$ cat src/rtl/rack_pkg.sv
// Shared FSM state type and default sizing for the rack_receiver handshake-to-FIFO bridge.
package rack_pkg;

  localparam int RACK_DATA_W = 8;
  localparam int RACK_DEPTH  = 4;

  typedef enum logic [1:0] {
    WAIT_LOW = 2'd0,
    IDLE     = 2'd1,
    ACK      = 2'd2
  } rack_state_e;

endpackage

$ cat src/rtl/rack_fifo.sv
// Show-ahead FIFO holding captured Rdata words; push is ignored when full, pop when empty.
module rack_fifo
  import rack_pkg::*;
#(
  parameter int DATA_W = RACK_DATA_W,
  parameter int DEPTH  = RACK_DEPTH
) (
  input  logic                   clk,
  input  logic                   rst,
  input  logic                   i_push,
  input  logic [DATA_W-1:0]      i_data,
  input  logic                   i_pop,
  output logic [DATA_W-1:0]      o_data,
  output logic                   o_full,
  output logic                   o_empty,
  output logic [$clog2(DEPTH):0] o_count
);

  localparam int AW = $clog2(DEPTH);
  localparam logic [AW:0] FULL_CNT = (AW+1)'(DEPTH);

  logic [DATA_W-1:0] r_mem [DEPTH];
  logic [AW-1:0]     r_wr_ptr;
  logic [AW-1:0]     r_rd_ptr;
  logic [AW:0]       r_count;
  logic              w_push;
  logic              w_pop;

  assign o_full  = (r_count == FULL_CNT);
  assign o_empty = (r_count == '0);
  assign w_push  = i_push && !o_full;
  assign w_pop   = i_pop && !o_empty;
  assign o_data  = r_mem[r_rd_ptr];
  assign o_count = r_count;

  // Pointers wrap naturally because DEPTH is a power of two.
  always_ff @(posedge clk) begin
    if (rst) begin
      r_wr_ptr <= '0;
      r_rd_ptr <= '0;
      r_count  <= '0;
    end else begin
      if (w_push) r_wr_ptr <= r_wr_ptr + 1'b1;
      if (w_pop)  r_rd_ptr <= r_rd_ptr + 1'b1;
      case ({w_push, w_pop})
        2'b10:   r_count <= r_count + 1'b1;
        2'b01:   r_count <= r_count - 1'b1;
        default: r_count <= r_count;
      endcase
    end
  end

  always_ff @(posedge clk) begin
    if (w_push) r_mem[r_wr_ptr] <= i_data;
  end

endmodule

$ cat src/rtl/rack_receiver.sv
// Four-phase Rreq/Rack receiver feeding a show-ahead FIFO.
// Define RREQ_SYNC_EN to pass Rreq through a two-flop synchronizer (asynchronous upstream).
module rack_receiver
  import rack_pkg::*;
#(
  parameter int DATA_W = RACK_DATA_W,
  parameter int DEPTH  = RACK_DEPTH
) (
  input  logic                   clk,
  input  logic                   rst,
  input  logic                   Rreq,
  input  logic [DATA_W-1:0]      Rdata,
  output logic                   Rack,
  output logic                   out_valid,
  output logic [DATA_W-1:0]      out_data,
  input  logic                   out_ready,
  output logic [$clog2(DEPTH):0] count
);

  rack_state_e r_state;
  logic        r_rack;
  logic        w_rreq_s;
  logic        w_sync_ok;
  logic        w_push;
  logic        w_full;
  logic        w_empty;

`ifdef RREQ_SYNC_EN
  logic r_sync_p0;
  logic r_sync_p1;
  logic r_sync_vld_p0;
  logic r_sync_vld_p1;

  // The valid shadow keeps WAIT_LOW from trusting the reset zeros before real Rreq samples arrive.
  always_ff @(posedge clk) begin
    if (rst) begin
      r_sync_p0     <= 1'b0;
      r_sync_p1     <= 1'b0;
      r_sync_vld_p0 <= 1'b0;
      r_sync_vld_p1 <= 1'b0;
    end else begin
      r_sync_p0     <= Rreq;
      r_sync_p1     <= r_sync_p0;
      r_sync_vld_p0 <= 1'b1;
      r_sync_vld_p1 <= r_sync_vld_p0;
    end
  end

  assign w_rreq_s  = r_sync_p1;
  assign w_sync_ok = r_sync_vld_p1;
`else
  assign w_rreq_s  = Rreq;
  assign w_sync_ok = 1'b1;
`endif

  // Fullness is the registered count, so a same-edge pop never frees a slot for this push.
  assign w_push = (r_state == IDLE) && w_rreq_s && !w_full;

  always_ff @(posedge clk) begin
    if (rst) begin
      r_state <= WAIT_LOW;
      r_rack  <= 1'b0;
    end else begin
      case (r_state)
        WAIT_LOW: begin
          if (w_sync_ok && !w_rreq_s) r_state <= IDLE;
        end
        IDLE: begin
          if (w_push) begin
            r_state <= ACK;
            r_rack  <= 1'b1;
          end
        end
        ACK: begin
          if (!w_rreq_s) begin
            r_state <= IDLE;
            r_rack  <= 1'b0;
          end
        end
        default: begin
          r_state <= WAIT_LOW;
          r_rack  <= 1'b0;
        end
      endcase
    end
  end

  assign Rack      = r_rack;
  assign out_valid = !w_empty;

  rack_fifo #(
    .DATA_W (DATA_W),
    .DEPTH  (DEPTH)
  ) u_fifo (
    .clk     (clk),
    .rst     (rst),
    .i_push  (w_push),
    .i_data  (Rdata),
    .i_pop   (out_ready),
    .o_data  (out_data),
    .o_full  (w_full),
    .o_empty (w_empty),
    .o_count (count)
  );

endmodule

$ cat config.mk
export PLATFORM = asap7
export DESIGN_NAME = rack_receiver
export DESIGN_NICKNAME = d
export VERILOG_FILES = /design/src/rtl/rack_pkg.sv /design/src/rtl/rack_fifo.sv /design/src/rtl/rack_receiver.sv
export SDC_FILE = /design/constraint.sdc
export NUM_CORES = 1
export LEC_CHECK = 0
export BUFFER_PORTS_ARGS = -buffer_cell BUFx2_ASAP7_75t_R
export CAP_MARGIN = 10
export CORE_UTILIZATION = 58
export CORNER = TC
export CTS_CLUSTER_SIZE = 10
export DETAILED_ROUTE_END_ITERATION = 6
export GPL_TIMING_DRIVEN = 0
export PLACE_DENSITY_LB_ADDON = 0.08
export SLEW_MARGIN = 20
export SYNTH_ARGS = -nofsm -noshare
export SYNTH_HDL_FRONTEND = slang
export SYNTH_HIERARCHICAL = 1
export SYNTH_MINIMUM_KEEP_SIZE = 0
export SYNTH_SLANG_ARGS = --single-unit
$ cat constraint.sdc
# times in ps, capacitances in fF
create_clock -name clk -period 340 [get_ports clk]
set_input_delay 68 -clock clk [delete_from_list [all_inputs] [get_ports clk]]
set_output_delay 68 -clock clk [all_outputs]
set_load 2 [all_outputs]
==> results of run 1 <==
cells in the final DEF, fill, tap and decap left out, types with 2 or more instances in the layout:
cell / Yosys / final
XNOR2x2: 2 / 2
NAND2x2: 3 / 3
BUFx2: 3 / 32
INVx1: 37 / 36
OAI21x1: 2 / 2
OA211x2: 14 / 14
NAND2x1: 17 / 17
AO21x1: 32 / 32
AOI21x1: 3 / 3
NOR2x1: 19 / 19
OA21x2: 12 / 12
BUFx6f: 8 / 8
AO21x2: 9 / 9
OR2x2: 3 / 3
BUFx3: 0 / 2
AND2x2: 6 / 6
AND3x1: 20 / 20
OR3x1: 3 / 3
DFFHQNx1: 44 / 43
worst paths after layout:
kind | slack, ps | to | cells after the start | from
worst max-delay path | 13 | out_data[4] | 5 | flip-flop
worst min-delay path | 22 | u_fifo/o_count[1] | 2 | rst
worst max register to register | 30 | u_fifo/r_mem[3][5] | 9 | u_fifo/o_count[0]
worst min register to register | 54 | u_fifo/r_mem[2][5] | 1 | u_fifo/r_mem[2][5]
power by group:
group | switching [mW] | leakage (nW) | internal [mW]
Combinational | 0.0309 | 24.0 | 0.0483
Sequential | 0.0125 | 9.80 | 0.178
Clock | 0.0468 | 0.716 | 0.0303
Total | 0.0902 | 34.5 | 0.257
layer usage:
| metal | routed length (um) | track usage (%) | up-vias |
|---|---|---|---|
| M1 | - | - | 862 |
| M2 | 204 | 16.62 | 1117 |
| M3 | 268 | 16.21 | 92 |
| M4 | 33 | 2.297 | 18 |
| M5 | 18 | 2.643 | 0 |
| M6 | 0 | 0 | 0 |
| M7 | 0 | 0 | - |
sequential cells by signal, summed over array words and instances (netlist names), named ones only:
name and count:
u_fifo/r_rd_ptr 2, u_fifo/r_mem 32, u_fifo/o_count 3, Rack 1, r_state 2, u_fifo/r_wr_ptr 2
repair_timing:
action / CTS / global route
resized for setup: 2 / 1
setup endpoints to repair: 6 / 6
setup buffers: 0 / 1
cloned: 0 / 0
worst reg2reg max path, delay by kind of cell, from the launching register on:
family	cells	stage delay, ps
flip-flops	1	83
AO/OA/AOI/OAI	2	65
AND/OR/NAND/NOR	5	104
buffers and inverters	2	47
area by class of cell:
cell class	count	area, um2	area share [%]
Multi-Input combinational cell	151	14.73	42.01
Sequential cell	44	12.85	36.65
Timing Repair Buffer	25	1.837	5.241
Buffer	13	1.779	5.075
Inverter	38	1.706	4.867
Tap cell	52	1.516	4.326
Clock buffer	7	0.6415	1.830
cells by family (layout without fill, tap and decap cells):
logic type                Yosys count  in the layout
DFF                                44             44
and+or+nand+nor                    75             75
xor gates and xnor gates            3              3
AOI/OAI and AO/OA                  73             73
buffers and inverters              51             83
==> results.cfg, run 1 <==
[sta]
fin_tns_setup_ps = 0
finalHoldViolCount = 0
grt_setup_unrepaired = false
relSlewSlack_pct = 79.79
finalSetupViolations = 0
fin_hold_ws_ps = 21.97
max_freq_mhz = 3061
timing.final.crit_share_pct = 96.09
tightest_slew_ps = 64.68
timing.final.crit_period_ps = 326.7
worst_slack_ps = 13.28
finClkSkew_ps = 4.820
finalMaxSlewViolations = 0

[clocking]
clkSinkCount = 44
clkSlewWorstSetupHoldPaths_ps = 38
h-tree-depth = 2
cts_tree = built
clockBufferDepth = 2
root_buffer = BUFx2
numCtsBuffers = 5
clock_latency_ps = 54
postCtsHoldBufs = 0

[place]
place_ws_ps = 34.86
place_congestion = 0.5227
dp.cells = 322
portBuffers = 24
dp_hpwl_um = 366.4
place_area_um2 = 34.28

[finish]
final_area_um2 = 35.05
layout.nets = 290
drive_gt1_share_pct = 36.33
n_fill_cell = 300
stdcell_count = 330
antenna_cells = 0
final_core_util_pct = 69.00
syn2layout_area_growth_pct = 13.02

[yosys]
synthMostInstantiatedCell = DFFHQNx1
synth_top_area_cell = DFFHQNx1
yosys_warnings = 33
synth_xor_area_share_pct = 1.551
synth_area_leaders = DFFHQNx1 41%, AO21x1 9.0%, AND3x1 5.6%
synth-async-reset-ratio_pct = 0
synth.top_cell.area_share_pct = 41.37
synth_fp_nets = 258
syn_area_per_cell_um2 = 0.1261
synth_ff_type = DFFHQNx1
yosys.area_share.simple_pct = 22.38
ys_seq_elements = 44
synth_common_cells = 44 x DFFHQNx1, 37 x INVx1, 32 x AO21x1
synthAdderAreaFrac_pct = 0
ys_types = 27
yosysSeqAreaShare_pct = 41.37
synthCells = 246
synth_comb_area_leader = compound AO/OA/AOI/OAI gates
synth_compound_area_share_pct = 23.55
syn_area_um2 = 31.01

[grt]
gr-total-overflow = 0
grt_pass1_vias = 2041
grt_pass1_wl_um = 875
grt_use_total_pct = 7.777
grt_max_degree = 13

[floorplanning]
initial_core_util_pct = 61.05
fp.dieW_um = 9.312
std_cell_rows = 26
ios = 25
die_h_um = 9.312
core_area_um2 = 50.80
dieArea_um2 = 86.71

[worst_setup_path]
crit_path_cell_trace = BUFx3 -> NAND2x1 -> OA211x2 -> AO21x1 -> BUFx2
required_ps = 272
arrival_ps = 259
critPathMaxStageDelay_ps = 69
critPathLaunchType = flip-flop
worst_setup_path_end_kind = output pin
cp_num_buf_inv = 2
critPathKind = flip-flop to output pin
cp_top_family = flip-flops
crit_slowest_cell = DFFHQNx1
crit_fanout = 10

[drt]
first_pass_iters = 3
drt_iter0_drc = 56
wirelength_um = 524
num_vias = 2089
detail-route-antenna-nets = 0
vias_per_cell = 6.330
drc = 0
wl_per_cell_um = 1.588

[job]
cap_violations = 0

[pwr]
ir_worst_vdd_mv = 1.962
power_mw = 0.3473
leakagePower_nw = 34.48
powerDensity_nw_per_um2 = 9909

[outcome]
outcome = finished clean

[hold_path]
min_path_type = input port to flip-flop
(Power assumes the default switching activity.)
==> run 2: changes to the inputs <==
--- a/config.mk
+++ b/config.mk
@@ -7,8 +7,9 @@
 export LEC_CHECK = 0
 export BUFFER_PORTS_ARGS = -buffer_cell BUFx2_ASAP7_75t_R
 export CAP_MARGIN = 10
-export CORE_UTILIZATION = 58
+export CORE_UTILIZATION = 45
 export CORNER = TC
+export CTS_BUF_LIST = BUFx4_ASAP7_75t_R BUFx8_ASAP7_75t_R
 export CTS_CLUSTER_SIZE = 10
 export DETAILED_ROUTE_END_ITERATION = 6
 export GPL_TIMING_DRIVEN = 0
==> run 2 against run 1 <==
  * Register-to-register slack improved by 4 ps
  * Total power rose by 5.3%
  * Wire length rose by 7.1%
  * Count of clock-buffer cells in the layout rose by 1
  * Non-clock buffer count rose by 1
  * Global-route usage fell by 1.1 points
  * Cell area rose by 1.6%
  * First-iteration DRC count fell by 18%
  * Clock skew fell by 2.0 ps
  * Utilization fell by 16 points
  * Via count fell by 1.2%
==> results.cfg, run 2 (synthesized netlist as in run 1, its figures left out) <==
[outcome]
outcome = finished clean

[floorplanning]
fp.dieW_um = 10.30
dieArea_um2 = 106.1
ios = 25
initial_core_util_pct = 46.34
die_h_um = 10.30
std_cell_rows = 30
core_area_um2 = 66.92

[place]
place_ws_ps = 34.92
place_congestion = 0.5259
dp.cells = 330
portBuffers = 24
dp_hpwl_um = 389.2
place_area_um2 = 34.51

[clocking]
clkSlewWorstSetupHoldPaths_ps = 24
clkSinkCount = 44
clockBufferDepth = 2
h-tree-depth = 2
numCtsBuffers = 5
cts_tree = built
root_buffer = BUFx4
postCtsHoldBufs = 0
clock_latency_ps = 56

[finish]
registers.top_by_ff_count = u_fifo/r_mem
layout_common_cells = 43 x DFFHQNx1, 36 x INVx1, 32 x AO21x1
layout.nets = 291
antenna_cells = 0
drive_gt1_share_pct = 36.79
largest_reg_flops = 32
n_fill_cell = 388
final_common_cell = DFFHQNx1
syn2layout_area_growth_pct = 14.86
final_area_um2 = 35.62
stdcell_count = 340

[worst_setup_path]
worst_setup_path_end_kind = output pin
arrival_ps = 262
crit_fanout = 10
required_ps = 272
critPathLaunchType = flip-flop
critPathKind = flip-flop to output pin

[job]
cap_violations = 0

[sta]
timing.final.crit_share_pct = 97.12
relSlewSlack_pct = 80.38
finalMaxSlewViolations = 0
grt_setup_unrepaired = false
finalHoldViolCount = 0
finalSetupViolations = 0
tightest_slew_ps = 62.80
fin_tns_setup_ps = 0
finClkSkew_ps = 2.833
worst_slack_ps = 9.791
timing.final.crit_period_ps = 330.2
max_freq_mhz = 3028

[drt]
wirelength_um = 561
drt_iter0_drc = 46
vias_per_cell = 6.071
first_pass_iters = 2
wirelength_m2_um = 233
num_vias = 2064
wl_m3_um = 284
drc = 0
wl_m4_um = 28
detail-route-antenna-nets = 0
wl_per_cell_um = 1.650

[hold_path]
min_path_type = input port to flip-flop

[grt]
grt_pass1_wl_um = 912
grt_use_total_pct = 6.654
grt_pass1_vias = 2034
gr-total-overflow = 0
grt_max_degree = 13

[pwr]
powerDensity_nw_per_um2 = 10270
p_int_mw = 0.2741
clockPowerShare_pct = 25.9
ir_worst_vdd_mv = 2.443
power.switching_mw = 0.09156
pwr-share-comb_pct = 21.7
switching_share_pct = 25.03
p_seq_share_pct = 52.4
leakagePower_nw = 35.05
-- run 2: changes by cell type in the layout (fill, tap and decap cells not counted) --
cell    change
BUFx8       +1
BUFx10      -1
BUFx4       +7
BUFx2       -6
BUFx3       +1
-- run 2: layer usage --
layer	vias to the layer above	global-route usage (%)	share of wire, %
M1	865	-	-
M2	1097	14.21	42
M3	79	13.92	51
M4	23	2.133	5.0
M5	0	1.908	2.7
M6	0	0	0
M7	-	0	0
-- run 2: path summary, 6_finish.rpt --
path	from	end	slack [ps]	depth (start not counted)
worst max-delay path	flip-flop	out_data[7]	10	5
worst min-delay path	rst	u_fifo/o_count[1]	25	2
worst max register to register	u_fifo/o_count[0]	u_fifo/r_mem[0][5]	35	9
worst min register to register	u_fifo/r_mem[1][5]	u_fifo/r_mem[1][5]	55	1
-- run 2: cell type report --
class / count / area (um2) / area share [%]
multi-input combinational: 151 / 14.73 / 41.34
sequential: 44 / 12.85 / 36.06
timing repair buffer: 26 / 1.925 / 5.403
buffer: 13 / 1.779 / 4.994
tap: 60 / 1.750 / 4.912
inverter: 38 / 1.706 / 4.789
clock buffer: 8 / 0.8894 / 2.497
-- run 2: through the flow --
stage               hold slack, ps  utilization, %  power (mW)
floorplan                    53.57               -      0.2605
global placement             54.62           51.57      0.2773
detailed placement           55.19           51.57      0.2779
CTS                          24.58           52.94      0.3678
global route                 24.90           53.22      0.3758
finish                       24.74           53.22      0.3657
-- run 2: what timing repair did --
| item | in CTS | in global routing |
|---|---|---|
| hold endpoints to repair | 0 | 0 |
| resized for setup | 2 | 1 |
| setup endpoints to repair | 6 | 6 |
| setup buffers | 0 | 2 |
-- run 2: worst max-delay path, stage by stage (launching register included) --
cell      delay [ps]
DFFHQNx1          69
BUFx3             42
NAND2x1           12
OA211x2           36
AO21x1            23
BUFx2             22
-- run 2: power groups by stage --
stage	Clock [mW]	Sequential, mW	Combinational (mW)
floorplan	0	0.197	0.0636
global placement	0	0.198	0.0792
detailed placement	0	0.198	0.0797
CTS	0.0962	0.192	0.0801
global route	0.0996	0.193	0.0834
finish	0.0948	0.192	0.0794
==> run 3: changes to the inputs <==
--- a/config.mk
+++ b/config.mk
@@ -13,6 +13,7 @@
 export CTS_CLUSTER_SIZE = 10
 export DETAILED_ROUTE_END_ITERATION = 6
 export GPL_TIMING_DRIVEN = 0
+export MAX_ROUTING_LAYER = M5
 export PLACE_DENSITY_LB_ADDON = 0.08
 export SLEW_MARGIN = 20
 export SYNTH_ARGS = -nofsm -noshare
==> run 3 against run 2 <==
  * Sequential power hardly changed
  * Clock skew increased by 0.058 ps
  * Die area did not move
  * Register-to-register slack hardly changed
  * Wire length shrank 0.53%
  * Critical path type unchanged
==> results.cfg, run 3 (synthesized netlist as in run 1, its figures left out) <==
[pwr]
leakagePower_nw = 35.05
ir_worst_vdd_mv = 2.451
powerDensity_nw_per_um2 = 10260

[place]
place_area_um2 = 34.51
dp_hpwl_um = 389.2
dp.cells = 330
portBuffers = 24
place_congestion = 0.5550

[floorplanning]
fp.dieW_um = 10.30
std_cell_rows = 30
core_area_um2 = 66.92
dieArea_um2 = 106.1
die_h_um = 10.30
ios = 25
initial_core_util_pct = 46.34

[worst_setup_path]
cp_num_buf_inv = 2
critPathKind = flip-flop to output pin
required_ps = 272
timing.rr.start = u_fifo/o_count[0]
worstReg2RegEnd = u_fifo/r_mem[3][5]
endpoint = out_data[4]
cp_num_cells = 5
critPathMaxStageDelay_ps = 69
rrSetupSlack_ps = 36
critPathLaunchType = flip-flop
worst_setup_path_end_kind = output pin
crit_path_cell_trace = BUFx3 -> NAND2x1 -> OA211x2 -> AO21x1 -> BUFx2
crit_fanout = 10
reg2reg_depth = 9
cp_top_family = flip-flops
arrival_ps = 264
crit_slowest_cell = DFFHQNx1

[drt]
first_pass_iters = 4
drt_iter0_drc = 49
drc = 0
wirelength_um = 558
detail-route-antenna-nets = 0
vias_per_cell = 5.974
wl_per_cell_um = 1.641
num_vias = 2031

[hold_path]
min_path_type = input port to flip-flop
hold_start = rst
min_path_cells = 2

[finish]
layout.nets = 291
n_fill_cell = 388
seq_area_um2 = 12.85
drive_gt1_share_pct = 36.79
registers.top_by_ff_count = u_fifo/r_mem
multi_input_area_um2 = 14.73
stdcell_count = 340
antenna_cells = 0
layout_common_cells = 43 x DFFHQNx1, 36 x INVx1, 32 x AO21x1
largest_reg_flops = 32
final_common_cell = DFFHQNx1
syn2layout_area_growth_pct = 14.86
final_area_um2 = 35.62

[sta]
timing.final.crit_period_ps = 331.9
max_freq_mhz = 3013
finalMaxSlewViolations = 0
fin_tns_setup_ps = 0
tightest_slew_ps = 62.78
finClkSkew_ps = 2.891
relSlewSlack_pct = 80.38
finalSetupViolations = 0
finalHoldViolCount = 0
grt_setup_unrepaired = false
timing.final.crit_share_pct = 97.62

[clocking]
clock_latency_ps = 56
numCtsBuffers = 5
postCtsHoldBufs = 0
root_buffer = BUFx4
clockBufferDepth = 2
cts_tree = built
h-tree-depth = 2
clkSinkCount = 44
clkSlewWorstSetupHoldPaths_ps = 24

[grt]
grt_max_degree = 13
grt_pass1_vias = 2026
grt_use_total_pct = 8.647
grt_pass1_wl_um = 914
gr-total-overflow = 0

[outcome]
outcome = finished clean

[job]
cap_violations = 0
run 3: cell counts in the layout (fill, tap and decap cells not counted):
Identical to the previous run, type by type.
run 3: cell type report:
| type | instances | area share, % |
|---|---|---|
| Timing Repair Buffer | 26 | 5.403 |
| Clock buffer | 8 | 2.497 |
| Buffer | 13 | 4.994 |
| Tap cell | 60 | 4.912 |
| Sequential cell | 44 | 36.06 |
| Inverter | 38 | 4.789 |
| Multi-Input combinational cell | 151 | 41.34 |
run 3: what timing repair did:
| action | CTS | global route |
|---|---|---|
| gates resized for setup | 2 | 1 |
| setup buffers | 0 | 2 |
| endpoints found under the setup margin | 6 | 6 |
run 3: per-layer routing:
metal | GRT usage (%) | part of all wire [%] | vias to the layer above | routed length [um]
M7 | - | 0 | - | 0
M6 | - | 0 | 0 | 0
M5 | 1.752 | 2.5 | 0 | 14
M4 | 1.759 | 3.2 | 27 | 18
M3 | 14.04 | 51 | 64 | 285
M2 | 14.55 | 43 | 1075 | 240
M1 | - | - | 865 | -
run 3: report_power, final:
group | switching, mW | internal [mW] | leakage (nW)
registers | 0.0126 | 0.179 | 9.80
logic | 0.0310 | 0.0483 | 24.2
clock network | 0.0478 | 0.0468 | 1.07
total | 0.0913 | 0.274 | 35.1
run 3: through the flow:
step,util (%),setup WS [ps],hold WS [ps],power (mW)
6_report,53.22,8.084,24.98,0.3655
5_1_grt,53.22,2.012,24.92,0.3758
4_1_cts,52.94,3.079,24.56,0.3678
3_5_place_dp,51.57,34.83,55.19,0.2779
3_3_place_gp,51.57,34.53,54.62,0.2773
2_1_floorplan,-,54.83,53.57,0.2605
run 3: how the worst min path moves through the flow:
stage                          to  slack, ps
6_report        u_fifo/o_count[1]         25
5_1_grt         u_fifo/o_count[1]         25
4_1_cts         u_fifo/o_count[1]         25
3_5_place_dp   u_fifo/r_mem[1][5]         55
3_3_place_gp   u_fifo/r_mem[1][5]         55
2_1_floorplan  u_fifo/r_mem[2][5]         54
